==> config.mk <==
export PLATFORM = ihp-sg13g2
export DESIGN_NAME = sampler_trigger_flat
export DESIGN_NICKNAME = d
export VERILOG_FILES = /design/src/rtl/sampler_trigger_if.sv /design/src/rtl/sampler_trigger.sv /design/src/flat_wrapper.sv
export SDC_FILE = /design/constraint.sdc
export NUM_CORES = 1
export LEC_CHECK = 0
export BUFFER_PORTS_ARGS = -buffer_cell sg13g2_buf_2
export CORE_AREA = 20 20 173 176
export DETAILED_ROUTE_END_ITERATION = 10
export DIE_AREA = 0 0 193 196
export PLACE_DENSITY = 0.74
export SYNTH_ARGS = -nofsm -noshare
export SYNTH_HDL_FRONTEND = slang
export SYNTH_SLANG_ARGS = --single-unit
export TNS_END_PERCENT = 10
==> constraint.sdc <==
create_clock -name clk -period 1.9 [get_ports clk]
set_input_delay 0.285 -clock clk [delete_from_list [all_inputs] [get_ports clk]]
set_output_delay 0.285 -clock clk [all_outputs]
set_load 0.02 [all_outputs]
==> src/rtl/sampler_trigger_if.sv <==
// Control/status bundle between the CSR bridge and the trigger sequencer.
//   master : CSR bridge side, drives arm/abort/sw_force and the cfg_* fields,
//            reads back state/busy/done_pulse/trig_count.
//   slave  : trigger sequencer side.
// The software trigger is called sw_force because "force" is reserved in SV.
interface sampler_trigger_if #(
  parameter int width       = 32,
  parameter int holdoffBits = 16,
  parameter int countBits   = 16
);
  logic                   arm;
  logic                   abort;
  logic                   sw_force;
  logic [width-1:0]       cfg_mask;
  logic [width-1:0]       cfg_value;
  logic                   cfg_edge;
  logic [holdoffBits-1:0] cfg_holdoff;
  logic [2:0]             state;
  logic                   busy;
  logic                   done_pulse;
  logic [countBits-1:0]   trig_count;

  modport master (
    output arm, abort, sw_force, cfg_mask, cfg_value, cfg_edge, cfg_holdoff,
    input  state, busy, done_pulse, trig_count
  );

  modport slave (
    input  arm, abort, sw_force, cfg_mask, cfg_value, cfg_edge, cfg_holdoff,
    output state, busy, done_pulse, trig_count
  );
endinterface

==> src/rtl/sampler_trigger.sv <==
// Trigger sequencer for the capture-memory sampler (sample-clock domain).
// Arms on command, latches match/mask/edge/holdoff config, waits for a
// trigger on the sampled word, counts the holdoff, then holds the sampler's
// write reset_n high until the sampler reports done.
// Ports:
//   clk, reset_n : sample clock, synchronous active-low reset
//   csr          : CSR-side commands, config and status (slave modport)
//   sample_in    : current sample word (same bus as the sampler's w_in)
//   s_done       : sampler done flag, only looked at in CAPTURE
//   s_reset_n    : registered sampler write reset_n, high only in CAPTURE
//
// state   | meaning
// --------+---------------------------------------------------
// IDLE    | waiting for arm
// ARMED   | config latched, looking for a trigger event
// DELAY   | counting holdoff cycles after the trigger
// CAPTURE | sampler released, waiting for s_done
// DONE    | capture complete, re-arm allowed
module sampler_trigger #(
  parameter int width       = 32,
  parameter int holdoffBits = 16,
  parameter int countBits   = 16
) (
  input  logic             clk,
  input  logic             reset_n,
  sampler_trigger_if.slave csr,
  input  logic [width-1:0] sample_in,
  input  logic             s_done,
  output logic             s_reset_n
);

  localparam logic [2:0] ST_IDLE    = 3'd0;
  localparam logic [2:0] ST_ARMED   = 3'd1;
  localparam logic [2:0] ST_DELAY   = 3'd2;
  localparam logic [2:0] ST_CAPTURE = 3'd3;
  localparam logic [2:0] ST_DONE    = 3'd4;

  logic [2:0]             state_q, state_d;
  logic                   s_reset_n_q, s_reset_n_d;
  logic                   done_pulse_q, done_pulse_d;
  logic [countBits-1:0]   trig_count_q, trig_count_d;
  logic [width-1:0]       mask_q, mask_d;
  logic [width-1:0]       value_q, value_d;
  logic                   edge_q, edge_d;
  logic [holdoffBits-1:0] holdoff_q, holdoff_d;
  logic [holdoffBits-1:0] delay_cnt_q, delay_cnt_d;
  logic                   prev_match_q, prev_match_d;
  logic                   match;
  logic                   trig;

  always_comb begin
    match = (((sample_in ^ value_q) & mask_q) == '0);
    trig  = csr.sw_force | (edge_q ? (match & ~prev_match_q) : match);

    state_d      = state_q;
    done_pulse_d = 1'b0;
    trig_count_d = trig_count_q;
    mask_d       = mask_q;
    value_d      = value_q;
    edge_d       = edge_q;
    holdoff_d    = holdoff_q;
    delay_cnt_d  = delay_cnt_q;
    prev_match_d = (state_q == ST_ARMED) ? match : prev_match_q;

    if (csr.abort) begin
      state_d = ST_IDLE;
    end else begin
      case (state_q)
        ST_IDLE, ST_DONE: begin
          if (csr.arm) begin
            state_d      = ST_ARMED;
            mask_d       = csr.cfg_mask;
            value_d      = csr.cfg_value;
            edge_d       = csr.cfg_edge;
            holdoff_d    = csr.cfg_holdoff;
            // cleared so a match on the first ARMED cycle counts as an edge
            prev_match_d = 1'b0;
          end
        end
        ST_ARMED: begin
          if (trig) begin
            trig_count_d = trig_count_q + countBits'(1);
            if (holdoff_q != '0) begin
              state_d     = ST_DELAY;
              delay_cnt_d = holdoff_q;
            end else begin
              state_d = ST_CAPTURE;
            end
          end
        end
        ST_DELAY: begin
          // loaded with holdoff on entry, so exit on 1 gives holdoff cycles
          delay_cnt_d = delay_cnt_q - holdoffBits'(1);
          if (delay_cnt_q <= holdoffBits'(1)) state_d = ST_CAPTURE;
        end
        ST_CAPTURE: begin
          if (s_done) begin
            state_d      = ST_DONE;
            done_pulse_d = 1'b1;
          end
        end
        default: state_d = ST_IDLE;
      endcase
    end

    s_reset_n_d = (state_d == ST_CAPTURE);
  end

  always_ff @(posedge clk) begin
    if (!reset_n) begin
      state_q      <= ST_IDLE;
      s_reset_n_q  <= 1'b0;
      done_pulse_q <= 1'b0;
      trig_count_q <= '0;
      mask_q       <= '0;
      value_q      <= '0;
      edge_q       <= 1'b0;
      holdoff_q    <= '0;
      delay_cnt_q  <= '0;
      prev_match_q <= 1'b0;
    end else begin
      state_q      <= state_d;
      s_reset_n_q  <= s_reset_n_d;
      done_pulse_q <= done_pulse_d;
      trig_count_q <= trig_count_d;
      mask_q       <= mask_d;
      value_q      <= value_d;
      edge_q       <= edge_d;
      holdoff_q    <= holdoff_d;
      delay_cnt_q  <= delay_cnt_d;
      prev_match_q <= prev_match_d;
    end
  end

  assign s_reset_n      = s_reset_n_q;
  assign csr.state      = state_q;
  assign csr.busy       = (state_q == ST_ARMED) || (state_q == ST_DELAY) ||
                          (state_q == ST_CAPTURE);
  assign csr.done_pulse = done_pulse_q;
  assign csr.trig_count = trig_count_q;

endmodule

==> src/flat_wrapper.sv <==
// flat-port wrapper written by rule: the top's interface ports become plain ports
module sampler_trigger_flat 
#(
  parameter int width       = 32,
  parameter int holdoffBits = 16,
  parameter int countBits   = 16
)
  (clk, reset_n, sample_in, s_done, s_reset_n, csr_arm, csr_abort, csr_sw_force, csr_cfg_mask, csr_cfg_value, csr_cfg_edge, csr_cfg_holdoff, csr_state, csr_busy, csr_done_pulse, csr_trig_count);
  sampler_trigger_if #(.width(width), .holdoffBits(holdoffBits), .countBits(countBits)) csr_i ();
  input  logic clk;
  input  logic reset_n;
  input  logic [width-1:0] sample_in;
  input  logic s_done;
  output logic s_reset_n;
  input wire logic [$bits(csr_i.arm)-1:0] csr_arm;
  input wire logic [$bits(csr_i.abort)-1:0] csr_abort;
  input wire logic [$bits(csr_i.sw_force)-1:0] csr_sw_force;
  input wire logic [$bits(csr_i.cfg_mask)-1:0] csr_cfg_mask;
  input wire logic [$bits(csr_i.cfg_value)-1:0] csr_cfg_value;
  input wire logic [$bits(csr_i.cfg_edge)-1:0] csr_cfg_edge;
  input wire logic [$bits(csr_i.cfg_holdoff)-1:0] csr_cfg_holdoff;
  output wire logic [$bits(csr_i.state)-1:0] csr_state;
  output wire logic [$bits(csr_i.busy)-1:0] csr_busy;
  output wire logic [$bits(csr_i.done_pulse)-1:0] csr_done_pulse;
  output wire logic [$bits(csr_i.trig_count)-1:0] csr_trig_count;
  assign csr_i.arm = csr_arm;
  assign csr_i.abort = csr_abort;
  assign csr_i.sw_force = csr_sw_force;
  assign csr_i.cfg_mask = csr_cfg_mask;
  assign csr_i.cfg_value = csr_cfg_value;
  assign csr_i.cfg_edge = csr_cfg_edge;
  assign csr_i.cfg_holdoff = csr_cfg_holdoff;
  assign csr_state = csr_i.state;
  assign csr_busy = csr_i.busy;
  assign csr_done_pulse = csr_i.done_pulse;
  assign csr_trig_count = csr_i.trig_count;
  sampler_trigger #(.width(width), .holdoffBits(holdoffBits), .countBits(countBits)) u_core (.clk(clk), .reset_n(reset_n), .csr(csr_i), .sample_in(sample_in), .s_done(s_done), .s_reset_n(s_reset_n));
endmodule
Word-level counts from Yosys, hierarchy flattened
Index checks and enable logic that the tools add are counted.
{"block": "word_totals", "output_inout_bits": 22, "elab_cells": 55, "latchBits": 0, "romBits": 0, "input_bits": 119, "memories": 0, "ff_bits": 119, "ramBits": 0}
{"block": "classes", "n_bitwise": 8, "multipliers": 0, "magnitude_cmp": 1, "n_reduce_logical": 11, "n_addsub": 2, "n_mux": 16, "div": 0, "n_eq_ne": 7, "shifts": 0}
{"cell": "32-bit AND", "n": 1}
{"cell": "32-bit logical NOT", "n": 1}
{"cell": "16-bit two-way mux", "n": 2}
{"cell": "16-bit one-hot mux with 2 select lines", "n": 1}
{"cell": "32-bit XOR", "n": 1}
{"cell": "16-bit by 1-bit adder with 16-bit output (second input constant)", "n": 1}
{"cell": "16-bit by 1-bit less-or-equal comparator with 1-bit output (second input constant)", "n": 1}
{"cell": "16-bit nonzero test", "n": 1}
{"cell": "16-bit by 1-bit subtractor with 16-bit output (second input constant)", "n": 1}
{"cell": "3-bit two-way mux", "n": 5}
{"cell": "3-bit one-hot mux with 4 select lines", "n": 1}
{"cell": "3-bit by 2-bit equality test with 1-bit output (second input constant)", "n": 3}
{"cell": "1-bit two-way mux", "n": 7}
{"cell": "3-bit AND reduction", "n": 2}
{"cell": "2-bit by 1-bit inequality test with 1-bit output (second input constant)", "n": 2}
{"cell": "1-bit inverter", "n": 4}
{"cell": "4-bit AND reduction", "n": 1}
{"cell": "3-bit by 1-bit equality test with 1-bit output (second input constant)", "n": 1}
{"cell": "3-bit equality test (second input constant)", "n": 1}
{"cell": "3-bit logical NOT", "n": 1}
{"cell": "3-bit OR reduction", "n": 1}
{"cell": "1-bit logical OR", "n": 2}
{"cell": "2-bit nonzero test", "n": 1}
{"cell": "2-bit OR reduction", "n": 1}
{"cell": "2 further kinds", "n": 2}

Longest topological paths before layout
Gate-level depths: netlist (run 1).
{"block": "logic_depth", "depth_word": 10, "ltp_mapped": 10, "mapped_depth_nobuf": 7}

Least setup slack after synthesis (run 1)
OpenSTA, ideal clock, no wires.
{"block": "synth_path", "path_kind": "input port to flip-flop", "start": "in sample_in[22]", "end": "reg u_core.trig_count_q[14], in the netlist u_core.csr.trig_count[14]", "path_stages": 8, "t_arrival_ns": 1.352, "setup_slack_ns": 0.426, "path_buffers": 1, "setup_time_ns": 0.122, "cell_sequence": "xor2_1 a22oi_1 nand4_1 nor4_2 a22oi_1 buf_4 nor3_1 mux2_1"}
{"block": "synth_via", "elab_chain_cells": 7}
{"item": "from (decl)", "line_no": "flat_wrapper.sv:12", "rtl": "input logic [width-1:0] sample_in;"}
{"item": "32-bit XOR (*)", "line_no": "sampler_trigger.sv:52", "rtl": "match = (((sample_in ^ value_q) & mask_q) == '0);"}
{"item": "32-bit AND (*)", "line_no": "sampler_trigger.sv:52"}
{"item": "32-bit logical NOT (*)", "line_no": "sampler_trigger.sv:52"}
{"item": "1-bit AND", "line_no": "sampler_trigger.sv:53", "rtl": "trig = csr.sw_force | (edge_q ? (match & ~prev_match_q) : match);"}
{"item": "1-bit two-way mux (*)", "line_no": "sampler_trigger.sv:53"}
{"item": "1-bit bitwise OR (*)", "line_no": "sampler_trigger.sv:53"}
{"item": "3-bit AND reduction (no line) (*)"}
{"item": "to (signal assigned)", "line_no": "sampler_trigger.sv:125", "rtl": "trig_count_q <= trig_count_d;"}
{"item": "to (decl)", "line_no": "sampler_trigger.sv:41", "rtl": "logic [countBits-1:0] trig_count_q, trig_count_d;"}
Every way passes the cells marked *; elsewhere a longest branch is shown, timed or not.
A chain may end at the register's enable or synchronous reset.

Final worst setup path (run 1)
{"block": "layout_path", "start": "reg u_core.value_q[5]", "end": "reg u_core.trig_count_q[13], in the netlist u_core.csr.trig_count[13]"}
{"block": "layout_via", "elab_chain_cells": 7}
{"item": "from (decl)", "line_no": "sampler_trigger.sv:43", "rtl": "logic [width-1:0] value_q, value_d;"}
{"item": "from (signal assigned)", "line_no": "sampler_trigger.sv:127", "rtl": "value_q <= value_d;"}
{"item": "32-bit XOR (*)", "line_no": "sampler_trigger.sv:52"}
{"item": "32-bit AND (*)", "line_no": "sampler_trigger.sv:52"}
{"item": "32-bit logical NOT (*)", "line_no": "sampler_trigger.sv:52"}
{"item": "1-bit AND", "line_no": "sampler_trigger.sv:53"}
{"item": "1-bit two-way mux (*)", "line_no": "sampler_trigger.sv:53"}
{"item": "1-bit bitwise OR (*)", "line_no": "sampler_trigger.sv:53"}
{"item": "3-bit AND reduction (no line) (*)"}
Marked as above.

==> report_table.html, run 1 <==
<table>
<tr><th>Metric</th><th>Value</th></tr>
<tr><th colspan="2">Synthesis</th></tr>
<tr><td>Count leader, synth</td><td>dfrbpq_1</td></tr>
<tr><td>Leading post-synthesis cells by instance count</td><td>dfrbpq_1, and2_1, mux2_1</td></tr>
<tr><td>Share of synthesized area occupied by flip-flops and latches</td><td>50.6%</td></tr>
<tr><td>Post-synth top area share</td><td>between 50% and 60%</td></tr>
<tr><td>Number of unique standard cell types used by synthesis</td><td>31</td></tr>
<tr><td>Cell count after synthesis</td><td>approximately 620</td></tr>
<tr><td>Cell accounting for the most synthesized area</td><td>dfrbpq_1</td></tr>
<tr><td>Yosys synthesis warning count</td><td>1</td></tr>
<tr><td>Average instance area after synthesis</td><td>~18 µm²</td></tr>
<tr><td>Top FF cell, synth</td><td>dfrbpq_1</td></tr>
<tr><td>Post-Synthesis Cell Area</td><td>between 10000 and 15000 µm²</td></tr>
<tr><td>Post-synthesis register bit count</td><td>around 120</td></tr>
<tr><td>Ranking of synthesized cells by area</td><td>dfrbpq_1, mux2_1, and2_1</td></tr>
<tr><th colspan="2">Setup path</th></tr>
<tr><td>Cell Chain, Critical Path</td><td>xor2_1 &gt; a22oi_1 &gt; nand4_1 &gt; nor4_2 &gt; buf_2 &gt; a22oi_1 &gt; buf_4 &gt; nor4_2 &gt; mux2_1</td></tr>
<tr><td>Startpoint kind of the worst setup timing path</td><td>flop</td></tr>
<tr><td>Crit Path Category</td><td>flop to flop</td></tr>
<tr><td>Slowest cell on the critical path</td><td>nor4_2</td></tr>
<tr><td>Setup crit end kind</td><td>flop</td></tr>
<tr><td>Peak fanout along the critical path</td><td>8</td></tr>
<tr><td>Max stage delay on crit path</td><td>around 0.20 ns</td></tr>
<tr><td>Critical path arrival</td><td>between 1.5 and 2 ns</td></tr>
<tr><td>Worst endpoint required time</td><td>approximately 2.1 ns</td></tr>
<tr><td>Critical path buffers and inverters</td><td>2</td></tr>
<tr><td>Largest delay contributor family on the critical path</td><td>simple AND/OR/NAND/NOR gates</td></tr>
<tr><th colspan="2">Drt</th></tr>
<tr><td>Detailed-route DRC error count</td><td>0</td></tr>
<tr><td>Detailed-routing wirelength on Metal2</td><td>between 10000 and 15000 µm</td></tr>
<tr><td>Metal4 wire length</td><td>~660 µm</td></tr>
<tr><td>First-pass iteration count of the detailed router</td><td>4</td></tr>
<tr><td>Count of vias placed by the detailed router</td><td>around 5200</td></tr>
<tr><td>Metal3 WL post-DR</td><td>10200 µm</td></tr>
<tr><td>Total wire length</td><td>roughly 24000 µm</td></tr>
<tr><td>Average wire per standard cell</td><td>around 25 µm</td></tr>
<tr><td>Post-DRT Antenna Nets</td><td>0</td></tr>
<tr><td>DRT iter0 DRCs</td><td>about 300</td></tr>
<tr><td>Number of vias per cell</td><td>roughly 5.4</td></tr>
<tr><th colspan="2">Timing</th></tr>
<tr><td>Achievable frequency</td><td>roughly 580 MHz</td></tr>
<tr><td>Max Clock Skew</td><td>0.00680 ns</td></tr>
<tr><td>Worst slew pin tran</td><td>between 0.5 and 0.6 ns</td></tr>
<tr><td>Total count of hold-check failures in the final report</td><td>0</td></tr>
<tr><td>Final Critical Period</td><td>approximately 1.7 ns</td></tr>
<tr><td>Period utilization</td><td>about nine tenths</td></tr>
<tr><td>Max-fanout violation count</td><td>1</td></tr>
<tr><td>Worst-case headroom to the max-slew limit</td><td>between 70% and 80%</td></tr>
<tr><td>Worst-case setup margin in the final layout</td><td>roughly 0.18 ns</td></tr>
<tr><td>RSZ-0062 raised after global routing</td><td>false</td></tr>
<tr><td>Max Transition Viols Final</td><td>0</td></tr>
<tr><td>Setup-violating endpoint count in the final report</td><td>0</td></tr>
<tr><th colspan="2">Finish</th></tr>
<tr><td>Final-layout fill cell count</td><td>about 1100</td></tr>
<tr><td>Inserted Diodes</td><td>0</td></tr>
<tr><td>Share of the core filled with cells in the final layout</td><td>around 66%</td></tr>
<tr><td>Total number of nets in the final design</td><td>around 1100</td></tr>
<tr><td>Fraction of final layout cells sized beyond drive strength 1</td><td>21.0%</td></tr>
<tr><td>Layout-stage area growth over the synthesis result</td><td>33.1%</td></tr>
<tr><td>Area of all placed cells without fillers</td><td>approximately 15000 µm²</td></tr>
<tr><th colspan="2">GRT</th></tr>
<tr><td>Antenna violations before repair</td><td>0</td></tr>
<tr><td>First-pass GRT wire length</td><td>37300 µm</td></tr>
<tr><td>Global Route Usage Sum</td><td>8.61%</td></tr>
<tr><td>Vias in the first global route</td><td>5553</td></tr>
<tr><td>Aggregate global routing overflow</td><td>0</td></tr>
<tr><td>Pin count of the biggest net entering global routing</td><td>17</td></tr>
<tr><th colspan="2">Floorplanning</th></tr>
<tr><td>Initial Utilization</td><td>around half</td></tr>
<tr><td>Rows</td><td>40</td></tr>
<tr><td>Area of the core</td><td>roughly 23000 µm²</td></tr>
<tr><td>Width of the die</td><td>between 150 and 200 µm</td></tr>
<tr><td>Die boundary height</td><td>~200 µm</td></tr>
<tr><td>Die ar.</td><td>37800 µm²</td></tr>
<tr><td>Top-level port count</td><td>141</td></tr>
<tr><td>N_taps</td><td>0</td></tr>
<tr><th colspan="2">Pwr</th></tr>
<tr><td>Maximum ir drop on the vdd rail</td><td>about 5 mV</td></tr>
<tr><td>Gate power share</td><td>roughly 7.2%</td></tr>
<tr><td>Internal power of the cells</td><td>6.31 mW</td></tr>
<tr><td>Pwr dens</td><td>between 400 and 500 nW/µm²</td></tr>
<tr><td>Sequential share of power</td><td>between 40% and 50%</td></tr>
<tr><td>Share of power burned in the clock network</td><td>between 40 and 50%</td></tr>
<tr><td>Leakage power</td><td>slightly below 600 nW</td></tr>
<tr><td>Power spent charging and discharging nets</td><td>1.30 mW</td></tr>
<tr><td>Switching Share</td><td>between 10% and 20%</td></tr>
<tr><th colspan="2">Clock network</th></tr>
<tr><td>Worst-Skew Late Latency</td><td>approximately 0.37 ns</td></tr>
<tr><td>Post-cts repair resize count</td><td>0</td></tr>
<tr><td>CTS sink count</td><td>119</td></tr>
<tr><td>Buffer levels on the longest clock path</td><td>3</td></tr>
<tr><td>TritonCTS clock tree</td><td>built</td></tr>
<tr><td>H-tree levels</td><td>5</td></tr>
<tr><td>Hold-fix buffers at CTS</td><td>0</td></tr>
<tr><td>Clock edge transition at the registers on the reported setup and hold paths</td><td>0.02 ns</td></tr>
<tr><td>Number of buffers added for setup after CTS</td><td>0</td></tr>
<tr><td>Number of buffers inserted during clock tree synthesis</td><td>roughly 50</td></tr>
<tr><td>Clk Tree Root Cell</td><td>buf_8</td></tr>
<tr><th colspan="2">Run status</th></tr>
<tr><td>Violations in the final reports</td><td>fanout limit</td></tr>
<tr><td>Result of the run</td><td>complete, but fails checks</td></tr>
<tr><th colspan="2">Placed design</th></tr>
<tr><td>Detailed Place HPWL</td><td>18800 µm</td></tr>
<tr><td>Instance area after placement</td><td>around 14000 µm²</td></tr>
<tr><td>Buffers added on ports</td><td>between 100 and 150</td></tr>
<tr><td>Pre-CTS worst setup slack</td><td>-0.00206 ns</td></tr>
<tr><td>GP Congestion</td><td>0.535</td></tr>
<tr><th colspan="2">Worst hold path</th></tr>
<tr><td>Path class of the lowest-slack min-delay path</td><td>primary input to flop</td></tr>
<tr><th colspan="2">Flow run</th></tr>
<tr><td>Max-cap violations</td><td>0</td></tr>
</table>
metal layers:
layer / part of all wire [%] / global-route usage [%]
Metal2: 54 / 21.6
Metal4: 2.8 / 0.337
Metal3: 43 / 13.3
Metal5: 0.055 / 0
state kept, by name, indices dropped and copies added, names as in the netlist:
register,cells
u_core.s_reset_n,1
u_core.csr.trig_count,16
u_core.mask_q,32
u_core.csr.state,3
u_core.csr.done_pulse,1
u_core.delay_cnt_q,16
u_core.prev_match_q,1
u_core.value_q,32
u_core.edge_q,1
u_core.holdoff_q,16
path summary, 6_finish.rpt:
| kind | to | slack (ns) | cells past startpoint | start |
|---|---|---|---|---|
| setup / recovery | u_core.csr.trig_count[13] | 0.18 | 9 | u_core.value_q[5] |
| hold / removal | u_core.csr.state[2] | 0.16 | 4 | csr_arm |
| setup reg to reg | u_core.csr.trig_count[13] | 0.18 | 9 | u_core.value_q[5] |
| hold reg to reg | u_core.delay_cnt_q[13] | 0.30 | 2 | u_core.delay_cnt_q[13] |
cell families (layout without fill, tap and decap cells):
group	Yosys count	count (layout)	synth area share, %
AOI/OAI and AO/OA	83	83	7.11
xor gates and xnor gates	33	33	4.16
buffers and inverters	51	268	3.32
DFF	119	119	50.6
muxes	98	98	15.4
other	1	119	0.0630
and+or+nand+nor	238	238	19.3
stage by stage:
step	hold WS, ns	std cells	power, mW	TNS (ns)
2_1_floorplan	0.280	741	3.94	0
3_3_place_gp	0.296	900	4.11	0
3_5_place_dp	0.298	900	4.13	-0.00206
4_1_cts	0.139	958	7.64	0
5_1_grt	0.149	958	7.83	0
6_report	0.165	958	7.61	0
cells in the final DEF, fill, tap and decap left out, drive strengths merged, types with 7 or more instances in the layout:
cell and n:
and2 99, xor2 33, o21ai 27, nor2 37
tiehi 119, buf 246, nor3 14, a21oi 28
dfrbpq 119, mux2 98, a22oi 20, inv 22
or3 7, nand2 21, nand4 10, a21o 7
nor4 12, nand3 15
worst min-delay path, delay by kind of cell:
family / cells / cell delay (ns)
AOI/OAI and AO/OA: 1 / 0.07
and+or+nand+nor: 2 / 0.07
buffers and inverters: 1 / 0.07
power groups by stage:
stage	clock, mW	combinational (mW)	sequential [mW]
final	3.50	0.547	3.56
after global routing	3.66	0.602	3.57
after CTS	3.53	0.543	3.56
after detailed placement	0	0.537	3.59
after global placement	0	0.526	3.59
after floorplan	0	0.365	3.57
cell type report:
| cell class | instances | area (µm²) | area share (%) |
|---|---|---|---|
| tie cells | 119 | 864 | 5.63 |
| flip-flops and latches | 119 | 5830 | 38.0 |
| inverters | 13 | 70.8 | 0.462 |
| repair buffers | 197 | 1710 | 11.2 |
| multi-input cells | 452 | 5300 | 34.6 |
| clock inverters | 9 | 49.0 | 0.320 |
| clock buffers | 49 | 1500 | 9.81 |
Power figures use the tool's default switching activity.
==> run 2, diff against run 1 <==
--- a/config.mk
+++ b/config.mk
@@ -6,10 +6,10 @@
 export NUM_CORES = 1
 export LEC_CHECK = 0
 export BUFFER_PORTS_ARGS = -buffer_cell sg13g2_buf_2
-export CORE_AREA = 20 20 173 176
+export CORE_AREA = 20 20 166 169
 export DETAILED_ROUTE_END_ITERATION = 10
-export DIE_AREA = 0 0 193 196
-export PLACE_DENSITY = 0.74
+export DIE_AREA = 0 0 186 189
+export PLACE_DENSITY = 0.8
 export SYNTH_ARGS = -nofsm -noshare
 export SYNTH_HDL_FRONTEND = slang
 export SYNTH_SLANG_ARGS = --single-unit
==> run 2 against run 1 <==
Net effect:
- the run still ends with fanout limit unresolved
- non-clock buffer count up 3
- critical path depth unchanged
- worst setup slack worse by 0.026 ns
- combinational power about the same
- cell area unchanged
- clock skew about the same
- fmax down 1.5%
- sequential cell count unchanged
- routed wire length up 2.1%
- final cell count up 0.31%
- die area down 7.1%
- hold slack better by 0.0050 ns
- critical endpoint is now u_core.csr.trig_count[11]
- largest cell class unchanged
==> report_table.html, run 2 (synthesis gave the netlist of run 1 again) <==
<table>
<tr><th>Metric</th><th>Value</th></tr>
<tr><th colspan="2">Timing</th></tr>
<tr><td>RSZ-0062 raised after global routing</td><td>false (unchanged)</td></tr>
<tr><td>Worst slew pin tran</td><td>0.291 ns (was 0.503 ns)</td></tr>
<tr><td>Max Clock Skew</td><td>0.00719 ns (was 0.00680 ns)</td></tr>
<tr><td>Max-fanout violation count</td><td>1 (unchanged)</td></tr>
<tr><td>Final Critical Period</td><td>1.75 ns (was 1.72 ns)</td></tr>
<tr><td>Worst-case setup margin in the final layout</td><td>0.153 ns (was 0.179 ns)</td></tr>
<tr><td>Worst-case headroom to the max-slew limit</td><td>88.4% (was 80.0%)</td></tr>
<tr><td>Max Transition Viols Final</td><td>0 (unchanged)</td></tr>
<tr><td>Setup-violating endpoint count in the final report</td><td>0 (unchanged)</td></tr>
<tr><td>Achievable frequency</td><td>572 MHz (was 581 MHz)</td></tr>
<tr><td>Total count of hold-check failures in the final report</td><td>0 (unchanged)</td></tr>
<tr><td>Period utilization</td><td>91.9% (was 90.6%)</td></tr>
<tr><th colspan="2">Placed design</th></tr>
<tr><td>Instance area after placement</td><td>13800 µm² (unchanged)</td></tr>
<tr><td>GP Congestion</td><td>0.539 (was 0.535)</td></tr>
<tr><td>Buffers added on ports</td><td>140 (unchanged)</td></tr>
<tr><td>Detailed Place HPWL</td><td>19500 µm (was 18800 µm)</td></tr>
<tr><td>Number of placed instances with taps included</td><td>903 (was 900)</td></tr>
<tr><td>Pre-CTS worst setup slack</td><td>-0.0131 ns (was -0.00206 ns)</td></tr>
<tr><th colspan="2">Pwr</th></tr>
<tr><td>Power spent charging and discharging nets</td><td>1.27 mW (was 1.30 mW)</td></tr>
<tr><td>Share of power burned in the clock network</td><td>45.8% (was 46.0%)</td></tr>
<tr><td>Gate power share</td><td>7.2% (about the same)</td></tr>
<tr><td>Pwr dens</td><td>494 nW/µm² (was 496 nW/µm²)</td></tr>
<tr><td>Sequential share of power</td><td>47.0% (was 46.8%)</td></tr>
<tr><td>Leakage power</td><td>454 nW (was 591 nW)</td></tr>
<tr><td>Internal power of the cells</td><td>6.31 mW (about the same)</td></tr>
<tr><td>Maximum ir drop on the vdd rail</td><td>6.15 mV (was 4.93 mV)</td></tr>
<tr><td>Switching Share</td><td>16.8% (was 17.0%)</td></tr>
<tr><th colspan="2">Clock network</th></tr>
<tr><td>Worst-Skew Late Latency</td><td>0.36 ns (was 0.37 ns)</td></tr>
<tr><td>Hold-fix buffers at CTS</td><td>0 (unchanged)</td></tr>
<tr><td>Number of buffers inserted during clock tree synthesis</td><td>49 (unchanged)</td></tr>
<tr><td>Buffer levels on the longest clock path</td><td>3 (unchanged)</td></tr>
<tr><td>Clk Tree Root Cell</td><td>buf_8 (unchanged)</td></tr>
<tr><td>TritonCTS clock tree</td><td>built (unchanged)</td></tr>
<tr><td>H-tree levels</td><td>5 (unchanged)</td></tr>
<tr><td>CTS sink count</td><td>119 (unchanged)</td></tr>
<tr><td>Clock edge transition at the registers on the reported setup and hold paths</td><td>0.02 ns (about the same)</td></tr>
<tr><td>Post-cts repair resize count</td><td>0 (unchanged)</td></tr>
<tr><td>Number of buffers added for setup after CTS</td><td>0 (unchanged)</td></tr>
<tr><th colspan="2">Setup path</th></tr>
<tr><td>Largest delay contributor family on the critical path</td><td>simple AND/OR/NAND/NOR gates (unchanged)</td></tr>
<tr><td>Worst endpoint required time</td><td>2.14 ns (about the same)</td></tr>
<tr><td>Critical path arrival</td><td>1.99 ns (was 1.96 ns)</td></tr>
<tr><td>Max stage delay on crit path</td><td>0.24 ns (was 0.20 ns)</td></tr>
<tr><td>Setup crit end kind</td><td>flop (unchanged)</td></tr>
<tr><td>Startpoint of the most critical register-to-register path</td><td>u_core.value_q[31] (was u_core.value_q[5])</td></tr>
<tr><td>Cell Chain, Critical Path</td><td>xor2_1 &gt; a22oi_1 &gt; nand4_1 &gt; nor4_2 &gt; buf_1 &gt; a22oi_1 &gt; buf_1 &gt; nor3_1 &gt; mux2_1 (was xor2_1 &gt; a22oi_1 &gt; nand4_1 &gt; nor4_2 &gt; buf_2 &gt; a22oi_1 &gt; buf_4 &gt; nor4_2 &gt; mux2_1)</td></tr>
<tr><td>Critical path buffers and inverters</td><td>2 (unchanged)</td></tr>
<tr><td>Setup crit start</td><td>u_core.value_q[31] (was u_core.value_q[5])</td></tr>
<tr><td>Peak fanout along the critical path</td><td>7 (was 8)</td></tr>
<tr><td>Slowest cell on the critical path</td><td>nand4_1 (was nor4_2)</td></tr>
<tr><td>Crit Path Category</td><td>flop to flop (unchanged)</td></tr>
<tr><td>Startpoint kind of the worst setup timing path</td><td>flop (unchanged)</td></tr>
<tr><th colspan="2">Drt</th></tr>
<tr><td>Average wire per standard cell</td><td>25.3 µm (was 24.9 µm)</td></tr>
<tr><td>Detailed-route DRC error count</td><td>0 (unchanged)</td></tr>
<tr><td>Count of vias placed by the detailed router</td><td>5251 (was 5182)</td></tr>
<tr><td>First-pass iteration count of the detailed router</td><td>4 (unchanged)</td></tr>
<tr><td>Post-DRT Antenna Nets</td><td>0 (unchanged)</td></tr>
<tr><td>Total wire length</td><td>24300 µm (was 23800 µm)</td></tr>
<tr><td>Number of vias per cell</td><td>5.46 (was 5.41)</td></tr>
<tr><td>DRT iter0 DRCs</td><td>193 (was 304)</td></tr>
<tr><th colspan="2">Floorplanning</th></tr>
<tr><td>Top-level port count</td><td>141 (unchanged)</td></tr>
<tr><td>Die boundary height</td><td>189 µm (was 196 µm)</td></tr>
<tr><td>Rows</td><td>38 (was 40)</td></tr>
<tr><td>Width of the die</td><td>186 µm (was 193 µm)</td></tr>
<tr><td>Area of the core</td><td>20900 µm² (was 23100 µm²)</td></tr>
<tr><td>Die ar.</td><td>35200 µm² (was 37800 µm²)</td></tr>
<tr><td>Initial Utilization</td><td>55.2% (was 49.9%)</td></tr>
<tr><td>N_taps</td><td>0 (unchanged)</td></tr>
<tr><th colspan="2">Finish</th></tr>
<tr><td>Top flop regs</td><td>u_core.mask_q: 32 flops, u_core.value_q: 32 flops (unchanged)</td></tr>
<tr><td>Layout-stage area growth over the synthesis result</td><td>33.1% (unchanged)</td></tr>
<tr><td>Layout Cells excl Fill</td><td>961 (was 958)</td></tr>
<tr><td>Leading cell type in the layout, fill and taps excluded</td><td>buf_2 (unchanged)</td></tr>
<tr><td>Top library cells by usage in the layout, fill and taps aside</td><td>buf_2, dfrbpq_1, tiehi (unchanged)</td></tr>
<tr><td>Inserted Diodes</td><td>0 (unchanged)</td></tr>
<tr><td>Area of all placed cells without fillers</td><td>15300 µm² (unchanged)</td></tr>
<tr><td>Total number of nets in the final design</td><td>1073 (was 1070)</td></tr>
<tr><td>Fraction of final layout cells sized beyond drive strength 1</td><td>20.5% (was 21.0%)</td></tr>
<tr><td>Share of the core filled with cells in the final layout</td><td>73.4% (was 66.4%)</td></tr>
<tr><td>Final-layout fill cell count</td><td>941 (was 1139)</td></tr>
<tr><th colspan="2">GRT</th></tr>
<tr><td>Vias in the first global route</td><td>5549 (was 5553)</td></tr>
<tr><td>Pin count of the biggest net entering global routing</td><td>17 (unchanged)</td></tr>
<tr><td>Antenna violations before repair</td><td>0 (unchanged)</td></tr>
<tr><td>First-pass GRT wire length</td><td>37800 µm (was 37300 µm)</td></tr>
<tr><td>Aggregate global routing overflow</td><td>0 (unchanged)</td></tr>
<tr><td>Global Route Usage Sum</td><td>9.38% (was 8.61%)</td></tr>
<tr><th colspan="2">Worst hold path</th></tr>
<tr><td>Path class of the lowest-slack min-delay path</td><td>primary input to flop (unchanged)</td></tr>
<tr><td>Min-Delay Startpoint</td><td>csr_arm (unchanged)</td></tr>
<tr><th colspan="2">Flow run</th></tr>
<tr><td>Max-cap violations</td><td>0 (unchanged)</td></tr>
<tr><th colspan="2">Run status</th></tr>
<tr><td>Violations in the final reports</td><td>fanout limit (unchanged)</td></tr>
<tr><td>Result of the run</td><td>complete, but fails checks (unchanged)</td></tr>
</table>
-- run 2: cell types whose count changed in the layout (fill, tap and decap cells not counted), sizes merged --
cell	previous run	this run
buf	246	249
-- run 2: final timing paths --
path	cells past startpoint	endpoint	slack (ns)
max	9	u_core.csr.trig_count[11]	0.15
max reg2reg	9	u_core.csr.trig_count[11]	0.15
min	4	u_core.csr.state[2]	0.17
min reg2reg	2	u_core.delay_cnt_q[5]	0.32
-- run 2: per-layer routing --
metal   vias up  GRT usage, %  wire length [µm]
Metal5        -             0                 0
Metal4        0        0.0879               698
Metal3      118          14.1             10200
Metal2     2325          24.3             13400
Metal1     2808             -                 -
-- run 2: through the flow --
step | total power, mW | hold WS, ns | setup TNS [ns]
detailed placement | 4.13 | 0.317 | -0.0131
global placement | 4.11 | 0.304 | 0
finish | 7.58 | 0.170 | 0
global route | 7.81 | 0.157 | 0
floorplan | 3.94 | 0.280 | 0
CTS | 7.62 | 0.144 | 0
-- run 2: area by class of cell --
| type | instances | area (µm²) | area share (%) |
|---|---|---|---|
| flip-flops and latches | 119 | 5830 | 38.0 |
| clock inverters | 9 | 49.0 | 0.320 |
| multi-input cells | 452 | 5300 | 34.6 |
| tie cells | 119 | 864 | 5.63 |
| inverters | 13 | 70.8 | 0.462 |
| repair buffers | 200 | 1710 | 11.2 |
| clock buffers | 49 | 1500 | 9.81 |
-- run 2: power groups by stage --
| stage | logic [mW] | clock network [mW] | registers [mW] |
|---|---|---|---|
| 2_1_floorplan | 0.365 | 0 | 3.57 |
| 3_3_place_gp | 0.520 | 0 | 3.59 |
| 3_5_place_dp | 0.535 | 0 | 3.59 |
| 4_1_cts | 0.540 | 3.51 | 3.57 |
| 5_1_grt | 0.599 | 3.64 | 3.57 |
| 6_report | 0.544 | 3.47 | 3.57 |
-- run 2: tightest hold or removal path, cell delays in order --
cell and delay (ns):
buf_2 0.07, nor2b_1 0.03, a21oi_1 0.07, nor2_1 0.03
